$ cat src/rtl/tick_gen.sv
// Prescaled base tick plus CH_NUM independent divided tick/level channels.
// Divisors are runtime-writable; divisor 0 parks a channel.
module tick_gen #(
  parameter int unsigned IN_FREQ     = 1000000,
  parameter int unsigned BASE_FREQ   = 2000,
  parameter int unsigned CH_NUM      = 4,
  parameter int unsigned DIV_W       = 16,
  parameter int unsigned DIV_DEFAULT = 10,
  parameter int unsigned CH_IDX_W    = (CH_NUM > 1) ? $clog2(CH_NUM) : 1
) (
  input  logic                clk,
  input  logic                rst_n,
  input  logic                en,
  input  logic                clear,
  input  logic                cfg_we,
  input  logic [CH_IDX_W-1:0] cfg_ch,
  input  logic [DIV_W-1:0]    cfg_div,
  output logic                base_tick,
  output logic [CH_NUM-1:0]   tick,
  output logic [CH_NUM-1:0]   level
);

  localparam int unsigned PRE_DIV = IN_FREQ / BASE_FREQ;
  localparam int unsigned PRE_W   = (PRE_DIV > 1) ? $clog2(PRE_DIV) : 1;

  logic [PRE_W-1:0] pre_cnt_q;
  logic             pre_wrap;

  assign pre_wrap = en && (pre_cnt_q == PRE_W'(PRE_DIV - 1));

  always_ff @(posedge clk or negedge rst_n) begin
    if (!rst_n) begin
      pre_cnt_q <= '0;
      base_tick <= 1'b0;
    end else if (clear) begin
      pre_cnt_q <= '0;
      base_tick <= 1'b0;
    end else begin
      base_tick <= pre_wrap;
      if (en) begin
        pre_cnt_q <= pre_wrap ? '0 : pre_cnt_q + PRE_W'(1);
      end
    end
  end

  for (genvar i = 0; i < CH_NUM; i++) begin : g_ch
    logic [DIV_W-1:0] div_q;
    logic [DIV_W-1:0] cnt_q;
    logic             wr_hit;

    // Out-of-range indices can never equal a valid channel number, so they hit nothing.
    assign wr_hit = cfg_we && (cfg_ch == CH_IDX_W'(i));

    always_ff @(posedge clk or negedge rst_n) begin
      if (!rst_n) begin
        div_q    <= DIV_W'(DIV_DEFAULT);
        cnt_q    <= '0;
        tick[i]  <= 1'b0;
        level[i] <= 1'b0;
      end else if (clear) begin
        if (wr_hit) begin
          div_q <= cfg_div;
        end
        cnt_q    <= '0;
        tick[i]  <= 1'b0;
        level[i] <= 1'b0;
      end else if (wr_hit) begin
        div_q   <= cfg_div;
        cnt_q   <= '0;
        tick[i] <= 1'b0;
      end else if (pre_wrap && (div_q != '0)) begin
        if (cnt_q == div_q - DIV_W'(1)) begin
          cnt_q    <= '0;
          tick[i]  <= 1'b1;
          level[i] <= ~level[i];
        end else begin
          cnt_q   <= cnt_q + DIV_W'(1);
          tick[i] <= 1'b0;
        end
      end else begin
        tick[i] <= 1'b0;
      end
    end
  end

endmodule
$ cat config.mk
export PLATFORM = ihp-sg13g2
export DESIGN_NAME = tick_gen
export DESIGN_NICKNAME = d
export VERILOG_FILES = /design/src/rtl/tick_gen.sv
export SDC_FILE = /design/constraint.sdc
export NUM_CORES = 1
export LEC_CHECK = 0
export BUFFER_PORTS_ARGS = -buffer_cell sg13g2_buf_2
export CORE_ASPECT_RATIO = 1.25
export CORE_MARGIN = 20
export CORE_UTILIZATION = 50
export CTS_BUF_LIST = sg13g2_buf_16
export CTS_CLUSTER_DIAMETER = 120
export DETAILED_ROUTE_END_ITERATION = 12
export GPL_TIMING_DRIVEN = 0
export PLACE_DENSITY = 0.68
export SLEW_MARGIN = 20
export SYNTH_ARGS = -nofsm -noshare
export SYNTH_HDL_FRONTEND = slang
export SYNTH_SLANG_ARGS = --single-unit
$ cat constraint.sdc
create_clock -name clk -period 2.2 [get_ports clk]
set_input_delay 0.44 -clock clk [delete_from_list [all_inputs] [get_ports clk]]
set_output_delay 0.44 -clock clk [all_outputs]
set_load 0.01 [all_outputs]
$ cat ihp-sg13g2_excerpts/config.mk
# Excerpt of ihp-sg13g2/config.mk
# The design's config.mk overrides what is set with ?=.
export DONT_USE_CELLS += \
sg13g2_lgcp_1 \
sg13g2_sighold \
sg13g2_slgcp_1 \
sg13g2_dfrbp_2
export CORE_MARGIN ?= 17.5
export PLACE_DENSITY ?= 0.65
export MIN_ROUTING_LAYER    ?= Metal2
export MAX_ROUTING_LAYER    ?= Metal5
$ cat ihp-sg13g2_excerpts/tech.lef
# Excerpt of ihp-sg13g2/lef/sg13g2_tech.lef
LAYER Metal2
  TYPE ROUTING ;
  DIRECTION VERTICAL ;
  PITCH 0.48 ;
  WIDTH 0.20 ;
END Metal2
LAYER Metal3
  TYPE ROUTING ;
  DIRECTION HORIZONTAL ;
  PITCH 0.42 ;
  WIDTH 0.20 ;
END Metal3
LAYER Metal4
  TYPE ROUTING ;
  DIRECTION VERTICAL ;
  PITCH 0.48 ;
  WIDTH 0.20 ;
END Metal4
LAYER Metal5
  TYPE ROUTING ;
  DIRECTION HORIZONTAL ;
  PITCH 0.42 ;
  WIDTH 0.20 ;
END Metal5
# Excerpt of ihp-sg13g2/lef/sg13g2_stdcell.lef
SITE CoreSite
  CLASS CORE ;
  SIZE 0.48 BY 3.78 ;
END CoreSite
$ cat ihp-sg13g2_excerpts/setRC.tcl
# Excerpt of ihp-sg13g2/setRC.tcl
# kohm/um and pF/um, for estimates until the routed wires are extracted.
set_layer_rc -layer Metal2 -resistance 2.53519E-03 -capacitance 1.69121E-04
set_layer_rc -layer Metal3 -resistance 1.54329E-03 -capacitance 1.82832E-04
set_layer_rc -layer Metal4 -resistance 6.31424E-04 -capacitance 1.66454E-04
set_layer_rc -layer Metal5 -resistance 6.84051E-04 -capacitance 8.57431E-05
set_wire_rc -signal -resistance 2.07259E-03 -capacitance 1.73072E-04
set_wire_rc -clock -resistance 2.48603E-03 -capacitance 1.44812E-04
$ cat ihp-sg13g2_excerpts/cells.lib
/* Parts of the Liberty data used for synthesis and timing (excerpt, values as in the source). It
   holds, for a selection of cell families, the type with the most instances after synthesis of run
   1. Some cells of the worst setup path after layout of run 1 are included. Delay tables are given
   for some arcs of that path, cut to the rows and columns near its slews and loads. Of an arc's
   conditions, only those that set its delay on the path are kept. Everything else is left out. */
/* ihp-sg13g2/lib/sg13g2_stdcell_typ_1p20V_25C.lib */
library (sg13g2_stdcell_typ_1p20V_25C) {
  delay_model : table_lookup;
  capacitive_load_unit (1,pf);
  leakage_power_unit : "1pW";
  time_unit : "1ns";
  voltage_unit : "1V";
  nom_temperature : 25;
  nom_voltage : 1.2;
  operating_conditions (sg13g2_stdcell_typ_1p20V_25C) {
    process : 1;
    temperature : 25;
    voltage : 1.2;
  }
  lu_table_template (TIMING_DELAY_7x7ds1) {
    variable_1 : input_net_transition;
    variable_2 : total_output_net_capacitance;
  }
  cell (sg13g2_a22oi_1) {
    area : 10.8486;
    pin (Y) {
      direction : "output";
      function : "!((A1*A2)+(B1*B2))";
      timing () {
        related_pin : "A2";
        timing_sense : negative_unate;
        timing_type : combinational;
        when : "(A1 * B1)";
        cell_fall (TIMING_DELAY_7x7ds1) {
          index_1 ("0.0186, 0.0966, 0.174");
          index_2 ("0.001, 0.0234, 0.039");
          values ( \
            "0.0483823, 0.143352, 0.207556", \
            "0.0785711, 0.180684, 0.24529", \
            "0.0991092, 0.213344, 0.280313" \
          );
        }
      }
    }
    pin (A1) {
      direction : "input";
      capacitance : 0.00310361;
      rise_capacitance : 0.00308057;
      fall_capacitance : 0.00312665;
    }
    pin (A2) {
      direction : "input";
      capacitance : 0.00309569;
      rise_capacitance : 0.00314706;
      fall_capacitance : 0.00304433;
    }
    pin (B1) {
      direction : "input";
      capacitance : 0.00303787;
      rise_capacitance : 0.00317505;
      fall_capacitance : 0.0029007;
    }
    pin (B2) {
      direction : "input";
      capacitance : 0.00301539;
      rise_capacitance : 0.00307879;
      fall_capacitance : 0.002952;
    }
  }
  cell (sg13g2_buf_4) {
    area : 14.5152;
    pin (X) {
      direction : "output";
      function : "A";
      timing () {
        related_pin : "A";
        timing_sense : positive_unate;
        timing_type : combinational;
        cell_fall (TIMING_DELAY_7x7ds1) {
          index_1 ("0.0186, 0.0966");
          index_2 ("0.001, 0.0936, 0.156");
          values ( \
            "0.0624446, 0.126646, 0.162059", \
            "0.0998451, 0.165055, 0.200625" \
          );
        }
      }
    }
    pin (A) {
      direction : "input";
      capacitance : 0.00370215;
      rise_capacitance : 0.0038592;
      fall_capacitance : 0.00354511;
    }
  }
  cell (sg13g2_dfrbpq_1) {
    area : 48.9888;
    cell_leakage_power : 510.516;
    pin (Q) {
      direction : "output";
      function : "IQ";
    }
    pin (CLK) {
      direction : "input";
      capacitance : 0.00276968;
      rise_capacitance : 0.00296935;
      fall_capacitance : 0.00253673;
    }
    pin (D) {
      direction : "input";
      capacitance : 0.00141962;
      rise_capacitance : 0.00140953;
      fall_capacitance : 0.00142972;
    }
    pin (RESET_B) {
      direction : "input";
      capacitance : 0.00508666;
      rise_capacitance : 0.00509659;
      fall_capacitance : 0.00507838;
    }
    ff (IQ,IQN) {
      clear : "RESET_B'";
      clocked_on : "CLK";
      next_state : "D";
    }
  }
  cell (sg13g2_nand2_1) {
    area : 7.2576;
    cell_leakage_power : 81.2456;
    pin (Y) {
      direction : "output";
      function : "!(A*B)";
    }
    pin (A) {
      direction : "input";
      capacitance : 0.00288593;
      rise_capacitance : 0.00292764;
      fall_capacitance : 0.00284422;
    }
    pin (B) {
      direction : "input";
      capacitance : 0.00297812;
      rise_capacitance : 0.00309603;
      fall_capacitance : 0.0028602;
    }
  }
  cell (sg13g2_nand4_1) {
    area : 10.8864;
    pin (Y) {
      direction : "output";
      function : "!(A*B*C*D)";
      timing () {
        related_pin : "D";
        timing_sense : negative_unate;
        timing_type : combinational;
        cell_rise (TIMING_DELAY_7x7ds1) {
          index_1 ("0.0966, 0.174, 0.3294");
          index_2 ("0.001, 0.0234");
          values ( \
            "0.0675785, 0.143957", \
            "0.0875561, 0.180406", \
            "0.114669, 0.238489" \
          );
        }
      }
    }
    pin (A) {
      direction : "input";
      capacitance : 0.00287103;
      rise_capacitance : 0.00290247;
      fall_capacitance : 0.00283958;
    }
    pin (B) {
      direction : "input";
      capacitance : 0.00301034;
      rise_capacitance : 0.00310698;
      fall_capacitance : 0.00291369;
    }
    pin (C) {
      direction : "input";
      capacitance : 0.00302907;
      rise_capacitance : 0.00313842;
      fall_capacitance : 0.00291972;
    }
    pin (D) {
      direction : "input";
      capacitance : 0.00299934;
      rise_capacitance : 0.00312127;
      fall_capacitance : 0.00287742;
    }
  }
  cell (sg13g2_nor2_1) {
    area : 7.2576;
    cell_leakage_power : 82.9235;
    pin (Y) {
      direction : "output";
      function : "!(A+B)";
    }
    pin (A) {
      direction : "input";
      capacitance : 0.00304068;
      rise_capacitance : 0.00301218;
      fall_capacitance : 0.00306918;
    }
    pin (B) {
      direction : "input";
      capacitance : 0.00291906;
      rise_capacitance : 0.00299277;
      fall_capacitance : 0.00284534;
    }
  }
  cell (sg13g2_nor4_2) {
    area : 21.7728;
    pin (Y) {
      direction : "output";
      function : "!(A+B+C+D)";
      timing () {
        related_pin : "B";
        timing_sense : negative_unate;
        timing_type : combinational;
        cell_rise (TIMING_DELAY_7x7ds1) {
          index_1 ("0.0186, 0.0966, 0.174");
          index_2 ("0.001, 0.0468");
          values ( \
            "0.106402, 0.381209", \
            "0.131772, 0.407908", \
            "0.148284, 0.429142" \
          );
        }
      }
    }
    pin (A) {
      direction : "input";
      capacitance : 0.00575888;
      rise_capacitance : 0.00569235;
      fall_capacitance : 0.0058254;
    }
    pin (B) {
      direction : "input";
      capacitance : 0.00571716;
      rise_capacitance : 0.00569981;
      fall_capacitance : 0.0057345;
    }
    pin (C) {
      direction : "input";
      capacitance : 0.00567206;
      rise_capacitance : 0.00570015;
      fall_capacitance : 0.00564397;
    }
    pin (D) {
      direction : "input";
      capacitance : 0.00553397;
      rise_capacitance : 0.00571868;
      fall_capacitance : 0.00534926;
    }
  }
  cell (sg13g2_xnor2_1) {
    area : 14.5152;
    pin (Y) {
      direction : "output";
      function : "!(A^B)";
      timing () {
        related_pin : "B";
        timing_sense : positive_unate;
        timing_type : combinational;
        when : "A";
        cell_rise (TIMING_DELAY_7x7ds1) {
          index_1 ("0.3294, 0.6408");
          index_2 ("0.001, 0.0234");
          values ( \
            "0.151833, 0.223555", \
            "0.193827, 0.272249" \
          );
        }
      }
    }
    pin (A) {
      direction : "input";
      capacitance : 0.00562179;
      rise_capacitance : 0.00565498;
      fall_capacitance : 0.0055886;
    }
    pin (B) {
      direction : "input";
      capacitance : 0.00508831;
      rise_capacitance : 0.00510961;
      fall_capacitance : 0.00506701;
    }
  }
}
; Use of the excerpt's cells after synthesis of run 1
[synth_cell_usage]
columns = cell_type, n, total_area_um2
row1 = dfrbpq_1, 146, 7152.4
row2 = nand2_1, 103, 747.5
row3 = nor2_1, 83, 602.4
row4 = xnor2_1, 49, 711.2
row5 = nand4_1, 36, 391.9
row6 = nor4_2, 7, 152.4
row7 = a22oi_1, 7, 75.9
row8 = buf_4, 4, 58.1
row9 = other types (27), 656, 6923.8
row10 = total, 1091, 16815.6

; Worst setup path after layout of run 1, arc by arc
; Extracted parasitics: loads include the wires, and delays are computed at the effective capacitance, not at the whole load.
[layout_path_start]
path_type = register to register
launch_clk_at_ns = 0.2856
[layout_arcs]
columns = cell_type, arc, edges, input_wire_delay_ns, in_slew_ns, output_load_pF, arc_delay_ns, out_arrival_ns
row1 = dfrbpq_1, CLK to Q, rise to fall, 0.0000, 0.0197, 0.0247, 0.2124, 0.4980
row2 = or4_1, A to X, fall to fall, 0.0003, 0.0817, 0.0157, 0.2646, 0.7629
row3 = nor4_2, B to Y, fall to rise, 0.0002, 0.0837, 0.0347, 0.3304, 1.0934
row4 = xnor2_1, B to Y, rise to rise, 0.0004, 0.3388, 0.0031, 0.1599, 1.2537
row5 = a21o_1, A2 to X, rise to rise, 0.0000, 0.1070, 0.0047, 0.1328, 1.3865
row6 = a22oi_1, A2 to Y, rise to fall, 0.0000, 0.0349, 0.0091, 0.0894, 1.4759
row7 = or4_1, A to X, fall to fall, 0.0001, 0.1320, 0.0040, 0.2329, 1.7090
row8 = buf_2, A to X, fall to fall, 0.0000, 0.0447, 0.0260, 0.1069, 1.8160
row9 = buf_4, A to X, fall to fall, 0.0001, 0.0519, 0.0100, 0.0847, 1.9008
row10 = buf_1, A to X, fall to fall, 0.0001, 0.0238, 0.0433, 0.1535, 2.0544
row11 = nand4_1, D to Y, fall to rise, 0.0015, 0.1386, 0.0040, 0.0900, 2.1458
row12 = nand3_1, A to Y, rise to fall, 0.0000, 0.0630, 0.0031, 0.0715, 2.2174
[layout_path_end]
arrival_time_ns = 2.2174
t_required_ns = 2.3603
path_slack_ns = 0.1429

==> results.toml, run 1 <==
[grt]
antenna_found_initial = 0
grt_max_degree = 17
grt_remaining_overflow = 0
track_usage_pct = 8.868
grt_pass1_vias = 7908
grt_pass1_wl_microns = 52290

[detailed_routing]
wl_metal2_microns = 18820
via_count = 8045
routed_wl_microns = 33170
vias_per_cell = 6.477
wl_metal4_microns = 1158
wl_per_cell_microns = 26.70
dr.first_iter.drc_count = 513
wl_metal3_microns = 13170
firstDrtPassIters = 5
drc_errors = 0
postRouteAntennaNets = 0

[run_status]
violations = "fanout limit"
outcome = "finished, violations left"

[yosys]
ys_seq_elements = 146
syn_area_per_cell_sq_um = 15.41
synth_cells = 1091
yosysWarnings = 1
syn_area_sq_um = 16820
yosys.cell_types.count = 35
syn-num-nets = 1114
seq_area_frac_synth_pct = 42.53

[finish]
drive_above_1_share_pct = 10.55
num-fill-cells = 1700
area_growth_pct = 18.08
antenna_cells = 0
nNetsFinal = 1253
multi_input_area_sq_um = 8660
final_cells = 1242
seq_area_sq_um = 7152

[setup_path]
critPathMostFrequentCell = "or4_1"
cp_max_fo = 8
ff2ff_setup_slack_ps = 140
crit_type = "reg2reg"
endpoint_kind = "flop"
critPathMaxStageDelay_ps = 330
worst_path_max_delay_cell = "nor4_2"
critical_path_arrival_ps = 2220
required_ps = 2360
startpoint_type = "flop"
path_cells = "or4_1 -> nor4_2 -> xnor2_1 -> a21o_1 -> a22oi_1 -> or4_1 -> buf_2 -> buf_4 -> buf_1 -> nand4_1 -> nand3_1"

[sta]
rsz0062_at_grt = "no"
setup_tns_ps = 0
slew_headroom_pct = 82.96
finalSetupViolations = 0
drv_slew = 0
fin_crit_ps = 2057
max_freq_mhz = 486.1
clock_skew_ps = 5.232
drv_fanout = 1
timing.final.crit_share_pct = 93.51
timing.final.hold_violations = 0
worst_slew_pin_slew_ps = 427.2

[pwr]
p_sw_share_pct = 18.53
cellInternalPower_mw = 7.455
p_seq_share_pct = 43.6
peakVddDrop_mv = 8.031
leakage_nw = 940.1
p_clk_share_pct = 48.0
switchingPower_mw = 1.695
comb_power_share_pct = 8.4
powerDensity_nw_per_um2 = 460.9

[floorplanning]
start_util_pct = 51.28
rows = 53
fp.dieH_microns = 245.0
core-area_sq_um = 32790
io_pins = 32
die-area_sq_um = 49990
well_tap_count = 0
die_width_microns = 204.0

[placed_design]
portBuffers = 30
dpl.hpwl_microns = 25050
routabilityCongestion = 0.4621
dp_cells = 1174

[clock_network]
clock_sinks = 146
clk_pin_slew_ps = 20
clock_path_buffers = 3
cts-htree-levels = 5
clk_latency_ps = 290
postCtsHoldBufs = 0
ctsRootBufferMaster = "buf_16"
cts_tree = "done"
cts_made_buffers = 49

[run]
drv_cap = 0

[hold_path]
hold_path_class = "reg2reg"
[cell usage in the layout, fill, tap and decap left out, types with 8 or more instances in the layout]
cell type	instances
a21oi_1	45
and2_1	16
and3_1	12
and4_1	9
buf_1	135
buf_16	49
buf_2	46
dfrbpq_1	146
inv_1	56
mux2_1	69
nand2_1	103
nand2b_1	29
nand3_1	57
nand3b_1	13
nand4_1	36
nor2_1	83
nor2_2	12
nor2b_1	32
nor3_1	46
nor4_1	43
nor4_2	9
o21ai_1	51
or2_1	8
xnor2_1	49
xor2_1	40
[stage by stage]
| stage | hold WS [ps] | utilization (%) | setup WS, ps | instance area, sq um | total power, mW |
|---|---|---|---|---|---|
| 6_report | 309.2 | 60.55 | 142.9 | 19860 | 9.151 |
| 5_1_grt | 321.9 | 60.55 | 3.922 | 19860 | 9.405 |
| 4_1_cts | 307.9 | 60.34 | 39.09 | 19790 | 9.164 |
| 3_5_place_dp | 301.9 | 53.28 | -69.21 | 17470 | 4.764 |
| 3_3_place_gp | 293.8 | 52.11 | -340.6 | 17090 | 4.733 |
| 2_1_floorplan | 280.1 | - | 502.3 | 16820 | 4.531 |
[worst max-delay path: cells and delay by family, from the launching register on]
| kind | cells | cell delay, ps |
|---|---|---|
| DFF | 1 | 210 |
| buffers and inverters | 3 | 340 |
| AOI/OAI and AO/OA | 2 | 220 |
| xor gates and xnor gates | 1 | 160 |
| and+or+nand+nor | 5 | 980 |
[cells by family after synthesis]
family	count (synthesis)	synth area share (%)
compound gates	116	6.699
simple gates	529	29.46
xor+xnor	89	7.682
flops	146	42.53
buf+inv	142	6.183
mux	69	7.445
[flip-flops by register name (all words and copies together), names as in the netlist]
register	cells
level	4
base_tick	1
g_ch.div_q	64
g_ch.cnt_q	64
pre_cnt_q	9
tick	4
[final cells by class]
class	instances	area share (%)
inverter	42	1.151
buffer	100	4.084
multi-input combinational	803	43.61
sequential	146	36.02
clock inverter	14	0.3838
timing repair buffer	88	3.554
clock buffer	49	11.19
[metal layers]
layer	part of all wire (%)	global-route usage, %
Metal4	3.5	0.09564
Metal5	0.072	0
Metal2	57	23.74
Metal3	40	12.82
[cells in the mapped netlist, drive strengths merged]
library cell  instances  area share [%]
or4                   7            0.60
or3                   7            0.53
nand2b               30             1.7
xor2                 40             3.5
nand3                57             3.1
o21ai                51             2.8
xnor2                49             4.2
nand3b               13            0.98
and2                 16            0.86
dfrbpq              146              43
nor2b                33             1.8
nor3                 51             2.9
nor4                 52             3.8
a22oi                 7            0.45
or2                   8            0.43
and4                  9            0.78
a221oi                7            0.60
a21oi                46             2.5
and3                 12            0.91
inv                  42             1.4
buf                 100             4.8
nand4                36             2.3
mux2                 69             7.4
nand2               103             4.4
a21o                  5            0.38
nor2                 95             4.4
[final timing paths]
path	startpoint	end	depth (start not counted)
max in group asynchronous	rst_n	g_ch[2].div_q[5]$_DFFE_PN0P_	5
worst max-delay path	g_ch[1].div_q[5]$_DFFE_PN0P_	g_ch[1].cnt_q[4]$_DFFE_PN0P_	11
worst min register to register	g_ch[3].div_q[3]$_DFFE_PN1P_	g_ch[3].div_q[3]$_DFFE_PN1P_	2
min in group asynchronous	rst_n	pre_cnt_q[7]$_DFFE_PN0P_	2
worst max register to register	g_ch[1].div_q[5]$_DFFE_PN0P_	g_ch[1].cnt_q[4]$_DFFE_PN0P_	11
worst min-delay path	g_ch[3].div_q[3]$_DFFE_PN1P_	g_ch[3].div_q[3]$_DFFE_PN1P_	2
[power by group through the flow]
stage / sequential (mW) / combinational, mW / clock (mW)
2_1_floorplan: 3.97 / 0.563 / 0
3_3_place_gp: 4.02 / 0.714 / 0
3_5_place_dp: 4.01 / 0.757 / 0
4_1_cts: 3.99 / 0.760 / 4.41
5_1_grt: 4.01 / 0.845 / 4.55
6_report: 3.99 / 0.772 / 4.39
[timing repair]
item                                    CTS  global route
endpoints found under the setup margin    8            33
pin swaps                                 1             2
hold endpoints to repair                  0             0
setup buffers                             1             4
gates resized for setup                   0             6
Note: power is estimated with default switching activity, not from simulation.
==> run 2, diff against run 1 <==
--- a/config.mk
+++ b/config.mk
@@ -12,7 +12,6 @@
 export CTS_BUF_LIST = sg13g2_buf_16
 export CTS_CLUSTER_DIAMETER = 120
 export DETAILED_ROUTE_END_ITERATION = 12
-export GPL_TIMING_DRIVEN = 0
 export PLACE_DENSITY = 0.68
 export SLEW_MARGIN = 20
 export SYNTH_ARGS = -nofsm -noshare
==> run 2 against run 1 <==
Compared with the run above: the flow still finishes with violations (fanout limit); cell area decreased by 3.5%; power decreased by 0.95%; combinational power decreased by 15%; clock power about the same; critical path depth decreased by 2; setup slack improved by 110 ps; global-route usage decreased by 0.83 points.
==> results.toml, run 2 (synthesis gave the netlist of run 1 again) <==
[finish]
layout_common_cells = "146 x dfrbpq_1, 103 x nand2_1, 83 x nor2_1, 76 x buf_1, 69 x mux2_1"
layout_commonest_cell = "dfrbpq_1"
reg_top3 = "g_ch.cnt_q: 64 flops, g_ch.div_q: 64 flops, pre_cnt_q: 9 flops"
drive_above_1_share_pct = 9.200
antenna_cells = 0
final_util_pct = 58.41
finalInstanceArea_sq_um = 19150
area_growth_pct = 13.91
nNetsFinal = 1174

[hold_path]
hold_depth = 2
hold_start = "g_ch[3].div_q[1]$_DFFE_PN1P_"
hold_end = "g_ch[3].div_q[1]$_DFFE_PN1P_"
hold_path_class = "reg2reg"

[sta]
timing.final.hold_violations = 0
rsz0062_at_grt = "no"
finalSetupViolations = 0
fin_crit_ps = 1945
drv_fanout = 1
drv_slew = 0
clock_skew_ps = 5.135
slew_headroom_pct = 82.35
max_freq_mhz = 514.2
timing.final.crit_share_pct = 88.39
worst_slew_pin_slew_ps = 442.6
setup_ws_ps = 255.4
setup_tns_ps = 0

[clock_network]
cts_tree = "done"
postCtsSetupBuffers = 0
postCtsHoldBufs = 0
clock_sinks = 146
ctsResizeCount = 0
cts_made_buffers = 49
cts-htree-levels = 5
clk_pin_slew_ps = 20
clk_latency_ps = 290
ctsRootBufferMaster = "buf_16"
clock_path_buffers = 3

[setup_path]
critPathMostFrequentCell = "or4_1"
worstRegToRegCells = 9
crit_type = "reg2reg"
endpoint_kind = "flop"
critPathMaxStageDelay_ps = 340
ff2ff_setup_slack_ps = 260
startpoint_type = "flop"
path_buf_inv = 1
cpLargestDelayFamily = "simple AND/OR/NAND/NOR gates"
critical_path_arrival_ps = 2100
cp_max_fo = 8
required_ps = 2350
path_cells = "or4_1 -> nor4_2 -> xnor2_1 -> a21o_1 -> a22oi_1 -> or4_1 -> buf_1 -> nand4_1 -> nand3_1"
reg2reg_to = "g_ch[1].cnt_q[4]$_DFFE_PN0P_"
worstReg2RegStart = "g_ch[1].div_q[5]$_DFFE_PN0P_"
worst_path_max_delay_cell = "or4_1"
cp.depth = 9

[grt]
track_usage_pct = 8.041
grt_pass1_vias = 7329
grt_max_degree = 17
grt_remaining_overflow = 0
grt_pass1_wl_microns = 48000
antenna_found_initial = 0

[detailed_routing]
firstDrtPassIters = 4
postRouteAntennaNets = 0
via_count = 7487
vias_per_cell = 6.438
routed_wl_microns = 29990
dr.first_iter.drc_count = 473
wl_per_cell_microns = 25.79
drc_errors = 0

[pwr]
comb_power_share_pct = 7.3
p_seq_share_pct = 44.6
power_mw = 9.065
leakage_nw = 979.7
switchingPower_mw = 1.639
powerDensity_nw_per_um2 = 473.2
peakVddDrop_mv = 37.19
p_sw_share_pct = 18.08
p_clk_share_pct = 48.1
cellInternalPower_mw = 7.425

[floorplanning]
start_util_pct = 51.28
well_tap_count = 0
io_pins = 32
die_width_microns = 204.0
rows = 53
fp.dieH_microns = 245.0
die-area_sq_um = 49990
core-area_sq_um = 32790

[placed_design]
postPlaceCellArea_sq_um = 16860
portBuffers = 31
dpl.hpwl_microns = 22580
dp_worst_setup_slack_ps = 153.6
routabilityCongestion = 0.4624

[run_status]
outcome = "finished, violations left"
violations = "fanout limit"

[run]
drv_cap = 0
[run 2: area by class of cell]
| cell class | instances | area, sq um |
|---|---|---|
| Multi-Input combinational cell | 803 | 8624 |
| Clock buffer | 49 | 2223 |
| Clock inverter | 14 | 76.20 |
| Timing Repair Buffer | 109 | 851.0 |
| Inverter | 42 | 228.6 |
| Fill cell | 1706 | 13640 |
| Sequential cell | 146 | 7152 |
[run 2: routing by layer]
| layer | vias to the layer above | track usage [%] | wire length (microns) | part of all wire (%) |
|---|---|---|---|---|
| Metal4 | 0 | 0.2956 | 818 | 2.7 |
| Metal1 | 4002 | - | - | - |
| Metal2 | 3363 | 21.95 | 17490 | 58 |
| Metal3 | 122 | 11.13 | 11680 | 39 |
| Metal5 | - | 0 | 0 | 0 |
[run 2: worst max-delay path by stage]
stage	start	slack [ps]	to
final	g_ch[1].div_q[5]$_DFFE_PN0P_	260	g_ch[1].cnt_q[4]$_DFFE_PN0P_
after floorplan	g_ch[1].div_q[5]$_DFFE_PN0P_	500	level[1]$_DFFE_PN0P_
after global routing	g_ch[1].div_q[5]$_DFFE_PN0P_	90	g_ch[1].cnt_q[0]$_DFFE_PN0P_
after detailed placement	en	150	g_ch[0].cnt_q[15]$_DFFE_PN0P_
after CTS	g_ch[1].div_q[5]$_DFFE_PN0P_	280	g_ch[1].cnt_q[5]$_DFFE_PN0P_
after global placement	en	200	g_ch[0].cnt_q[15]$_DFFE_PN0P_
[run 2: worst min-delay path, delay by kind of cell, from the launching register on]
family / cells / cell delay (ps)
compound gates: 1 / 40
flops: 1 / 190
simple gates: 1 / 40
[run 2: power by group through the flow]
stage                     combinational, mW  clock (mW)  sequential (mW)
after CTS                             0.655        4.38             4.04
final                                 0.659        4.36             4.04
after global placement                0.638           0             4.06
after global routing                  0.727        4.51             4.07
after floorplan                       0.563           0             3.97
after detailed placement              0.652           0             4.06
[run 2: through the flow]
stage	instances	hold slack (ps)
after detailed placement	1100	303.6
after CTS	1163	311.8
final	1163	307.3
after floorplan	1091	280.1
after global placement	1100	294.3
after global routing	1163	330.6
==> run 3, diff against run 2 <==
--- a/config.mk
+++ b/config.mk
@@ -5,14 +5,16 @@
 export SDC_FILE = /design/constraint.sdc
 export NUM_CORES = 1
 export LEC_CHECK = 0
+export ABC_AREA = 1
 export BUFFER_PORTS_ARGS = -buffer_cell sg13g2_buf_2
 export CORE_ASPECT_RATIO = 1.25
 export CORE_MARGIN = 20
-export CORE_UTILIZATION = 50
+export CORE_UTILIZATION = 62
 export CTS_BUF_LIST = sg13g2_buf_16
 export CTS_CLUSTER_DIAMETER = 120
 export DETAILED_ROUTE_END_ITERATION = 12
-export PLACE_DENSITY = 0.68
+export MAX_ROUTING_LAYER = Metal4
+export PLACE_DENSITY = 0.82
 export SLEW_MARGIN = 20
 export SYNTH_ARGS = -nofsm -noshare
 export SYNTH_HDL_FRONTEND = slang
==> run 3 against run 2 <==
Compared with the run above: via count grew 13%; critical path type unchanged; area after synthesis decreased by 3.7%; the run still ends with fanout limit unresolved; clock power barely moved; sequential share of layout area fell by 0.37 points; die area shrank 19%; hold slack lost 6.5 ps; synthesized cell count grew 9.6%; power rose by 1.0%; highest routed layer unchanged.
==> results.toml, run 3 <==
[run_status]
outcome = "finished, violations left"
violations = "fanout limit"

[clock_network]
clock_path_buffers = 3
postCtsHoldBufs = 0
ctsRootBufferMaster = "buf_16"
clk_pin_slew_ps = 20
cts_made_buffers = 49
cts_tree = "done"
clock_sinks = 146
clk_latency_ps = 290
cts-htree-levels = 5

[yosys]
yosysWarnings = 1
yosys.cell_types.count = 29
syn-num-nets = 1219
syn_area_sq_um = 16190
syn_area_per_cell_sq_um = 13.54
synth-main-ff-cell = "dfrbpq_1"
synth_top_area_share_pct = 44.17
ys_seq_elements = 146
synth_cells = 1196
synth.most_common_cell = "nand2_1"
synth_commonest_cells = "368 x nand2_1, 146 x dfrbpq_1, 139 x inv_1"
synth.area.top_cells = "dfrbpq_1 44%, nand2_1 16%, xnor2_1 6.2%, inv_1 4.7%, nand3_1 4.0%"
seq_area_frac_synth_pct = 44.17
synth_top_cell_by_area = "dfrbpq_1"

[sta]
hold_slack_ps = 300.9
clock_skew_ps = 9.698
slew_headroom_pct = 84.43
timing.final.hold_violations = 0
fin_crit_ps = 2154
drv_fanout = 1
setup_ws_ps = 46.17
worst_slew_pin_slew_ps = 390.4
max_freq_mhz = 464.3
drv_slew = 0
finalSetupViolations = 0
timing.final.crit_share_pct = 97.90
setup_tns_ps = 0

[floorplanning]
io_pins = 32
die-area_sq_um = 40730
fp.dieH_microns = 220.7
rows = 47
die_width_microns = 184.6
well_tap_count = 0
core-area_sq_um = 25580
start_util_pct = 63.30

[setup_path]
worstRegToRegCells = 13
cp-endpoint = "g_ch[3].cnt_q[12]$_DFFE_PN0P_"
worstReg2RegStart = "g_ch[3].div_q[2]$_DFFE_PN0P_"
cp_max_fo = 6
crit_start = "g_ch[3].div_q[2]$_DFFE_PN0P_"
ff2ff_setup_slack_ps = 50
critical_path_arrival_ps = 2310
startpoint_type = "flop"
crit_type = "reg2reg"
reg2reg_to = "g_ch[3].cnt_q[12]$_DFFE_PN0P_"
required_ps = 2360
endpoint_kind = "flop"

[detailed_routing]
vias_per_cell = 6.163
wl_per_cell_microns = 22.91
firstDrtPassIters = 5
wl_metal3_microns = 11820
via_count = 8450
dr.first_iter.drc_count = 534
routed_wl_microns = 31410
postRouteAntennaNets = 0
drc_errors = 0
wl_metal2_microns = 17390
wl_metal4_microns = 2206

[placed_design]
portBuffers = 31
dp_cells = 1266
postPlaceCellArea_sq_um = 16660
dpl.hpwl_microns = 21230
routabilityCongestion = 0.6391
dp_worst_setup_slack_ps = 100.5

[finish]
finalInstanceArea_sq_um = 19360
num-fill-cells = 1054
layout_commonest_cell = "nand2_1"
drive_above_1_share_pct = 12.11
final_cells = 1371
nNetsFinal = 1382
area_growth_pct = 19.56
final_util_pct = 75.68
reg_top3 = "g_ch.cnt_q: 64 flops, g_ch.div_q: 64 flops, pre_cnt_q: 9 flops"
layout_common_cells = "367 x nand2_1, 151 x inv_1, 143 x dfrbpq_1, 101 x buf_1, 82 x nor2_1"
antenna_cells = 0

[grt]
track_usage_pct = 13.97
grt_pass1_wl_microns = 48470
grt_max_degree = 17
grt_remaining_overflow = 0
grt_pass1_vias = 7757
antenna_found_initial = 0

[pwr]
leakage_nw = 541.0
powerDensity_nw_per_um2 = 473.1
peakVddDrop_mv = 6.547
power_mw = 9.159

[hold_path]
hold_start = "g_ch[3].cnt_q[6]$_DFFE_PN0P_"
hold_path_class = "reg2reg"
hold_depth = 2

[run]
drv_cap = 0
## run 3: cell types whose count changed after synthesis, moves of 16 or more
cell,change
nand2_1,+265
inv_1,+97
mux2_1,-69
buf_1,-57
nor4_1,-39
xor2_1,-29
nor3_1,-22
nor2b_1,-21
xnor2_1,+20
a21oi_1,-16
and2_1,-16
## run 3: worst min path at each step
stage,end,slack [ps]
after global placement,g_ch[2].cnt_q[6]$_DFFE_PN0P_,280
after detailed placement,g_ch[2].cnt_q[6]$_DFFE_PN0P_,290
after floorplan,g_ch[2].cnt_q[6]$_DFFE_PN0P_,270
after global routing,pre_cnt_q[1]$_DFFE_PN0P_,320
after CTS,g_ch[3].cnt_q[6]$_DFFE_PN0P_,300
final,g_ch[3].cnt_q[6]$_DFFE_PN0P_,300
## run 3: where the power goes
| group | internal [mW] | switching (mW) |
|---|---|---|
| Sequential | 3.87 | 0.145 |
| Combinational | 0.292 | 0.470 |
| Clock | 3.24 | 1.14 |
## run 3: logic make-up (layout without fill, tap and decap cells)
group                     count (synthesis)  count (layout)  synth area share, %
xor gates and xnor gates                 80              80                7.171
DFF                                     146             146                44.17
and+or+nand+nor                         681             681                34.89
AOI/OAI and AO/OA                       103             103                6.140
buffers and inverters                   186             361                7.630
## run 3: what timing repair did
item	4_1_cts	5_1_grt
resized for setup	0	19
setup buffers	0	42
endpoints found under the setup margin	0	59
## run 3: worst max-delay path, cell delays in order (launching register included)
cell      delay [ps]
dfrbpq_1         220
nor3_2           140
nand4_1          230
nor3_2           170
nand4_1          250
nor3_2           160
nand4_1          200
buf_2            140
nand2_1           50
nand2_2          110
buf_4            120
buf_1            120
nand4_1           70
nand2_1           50
## run 3: final cells by class
type	instances	area [sq um]	area share (%)
Clock inverter	14	76.20	0.3936
Timing Repair Buffer	150	1219	6.297
Inverter	148	832.8	4.301
Multi-Input combinational cell	864	7853	40.56
Sequential cell	146	7158	36.97
Clock buffer	49	2223	11.48
## run 3: routing by layer
| layer | track usage [%] | part of all wire [%] |
|---|---|---|
| Metal5 | - | 0 |
| Metal2 | 28.50 | 55 |
| Metal3 | 13.52 | 38 |
| Metal4 | 0.02219 | 7.0 |
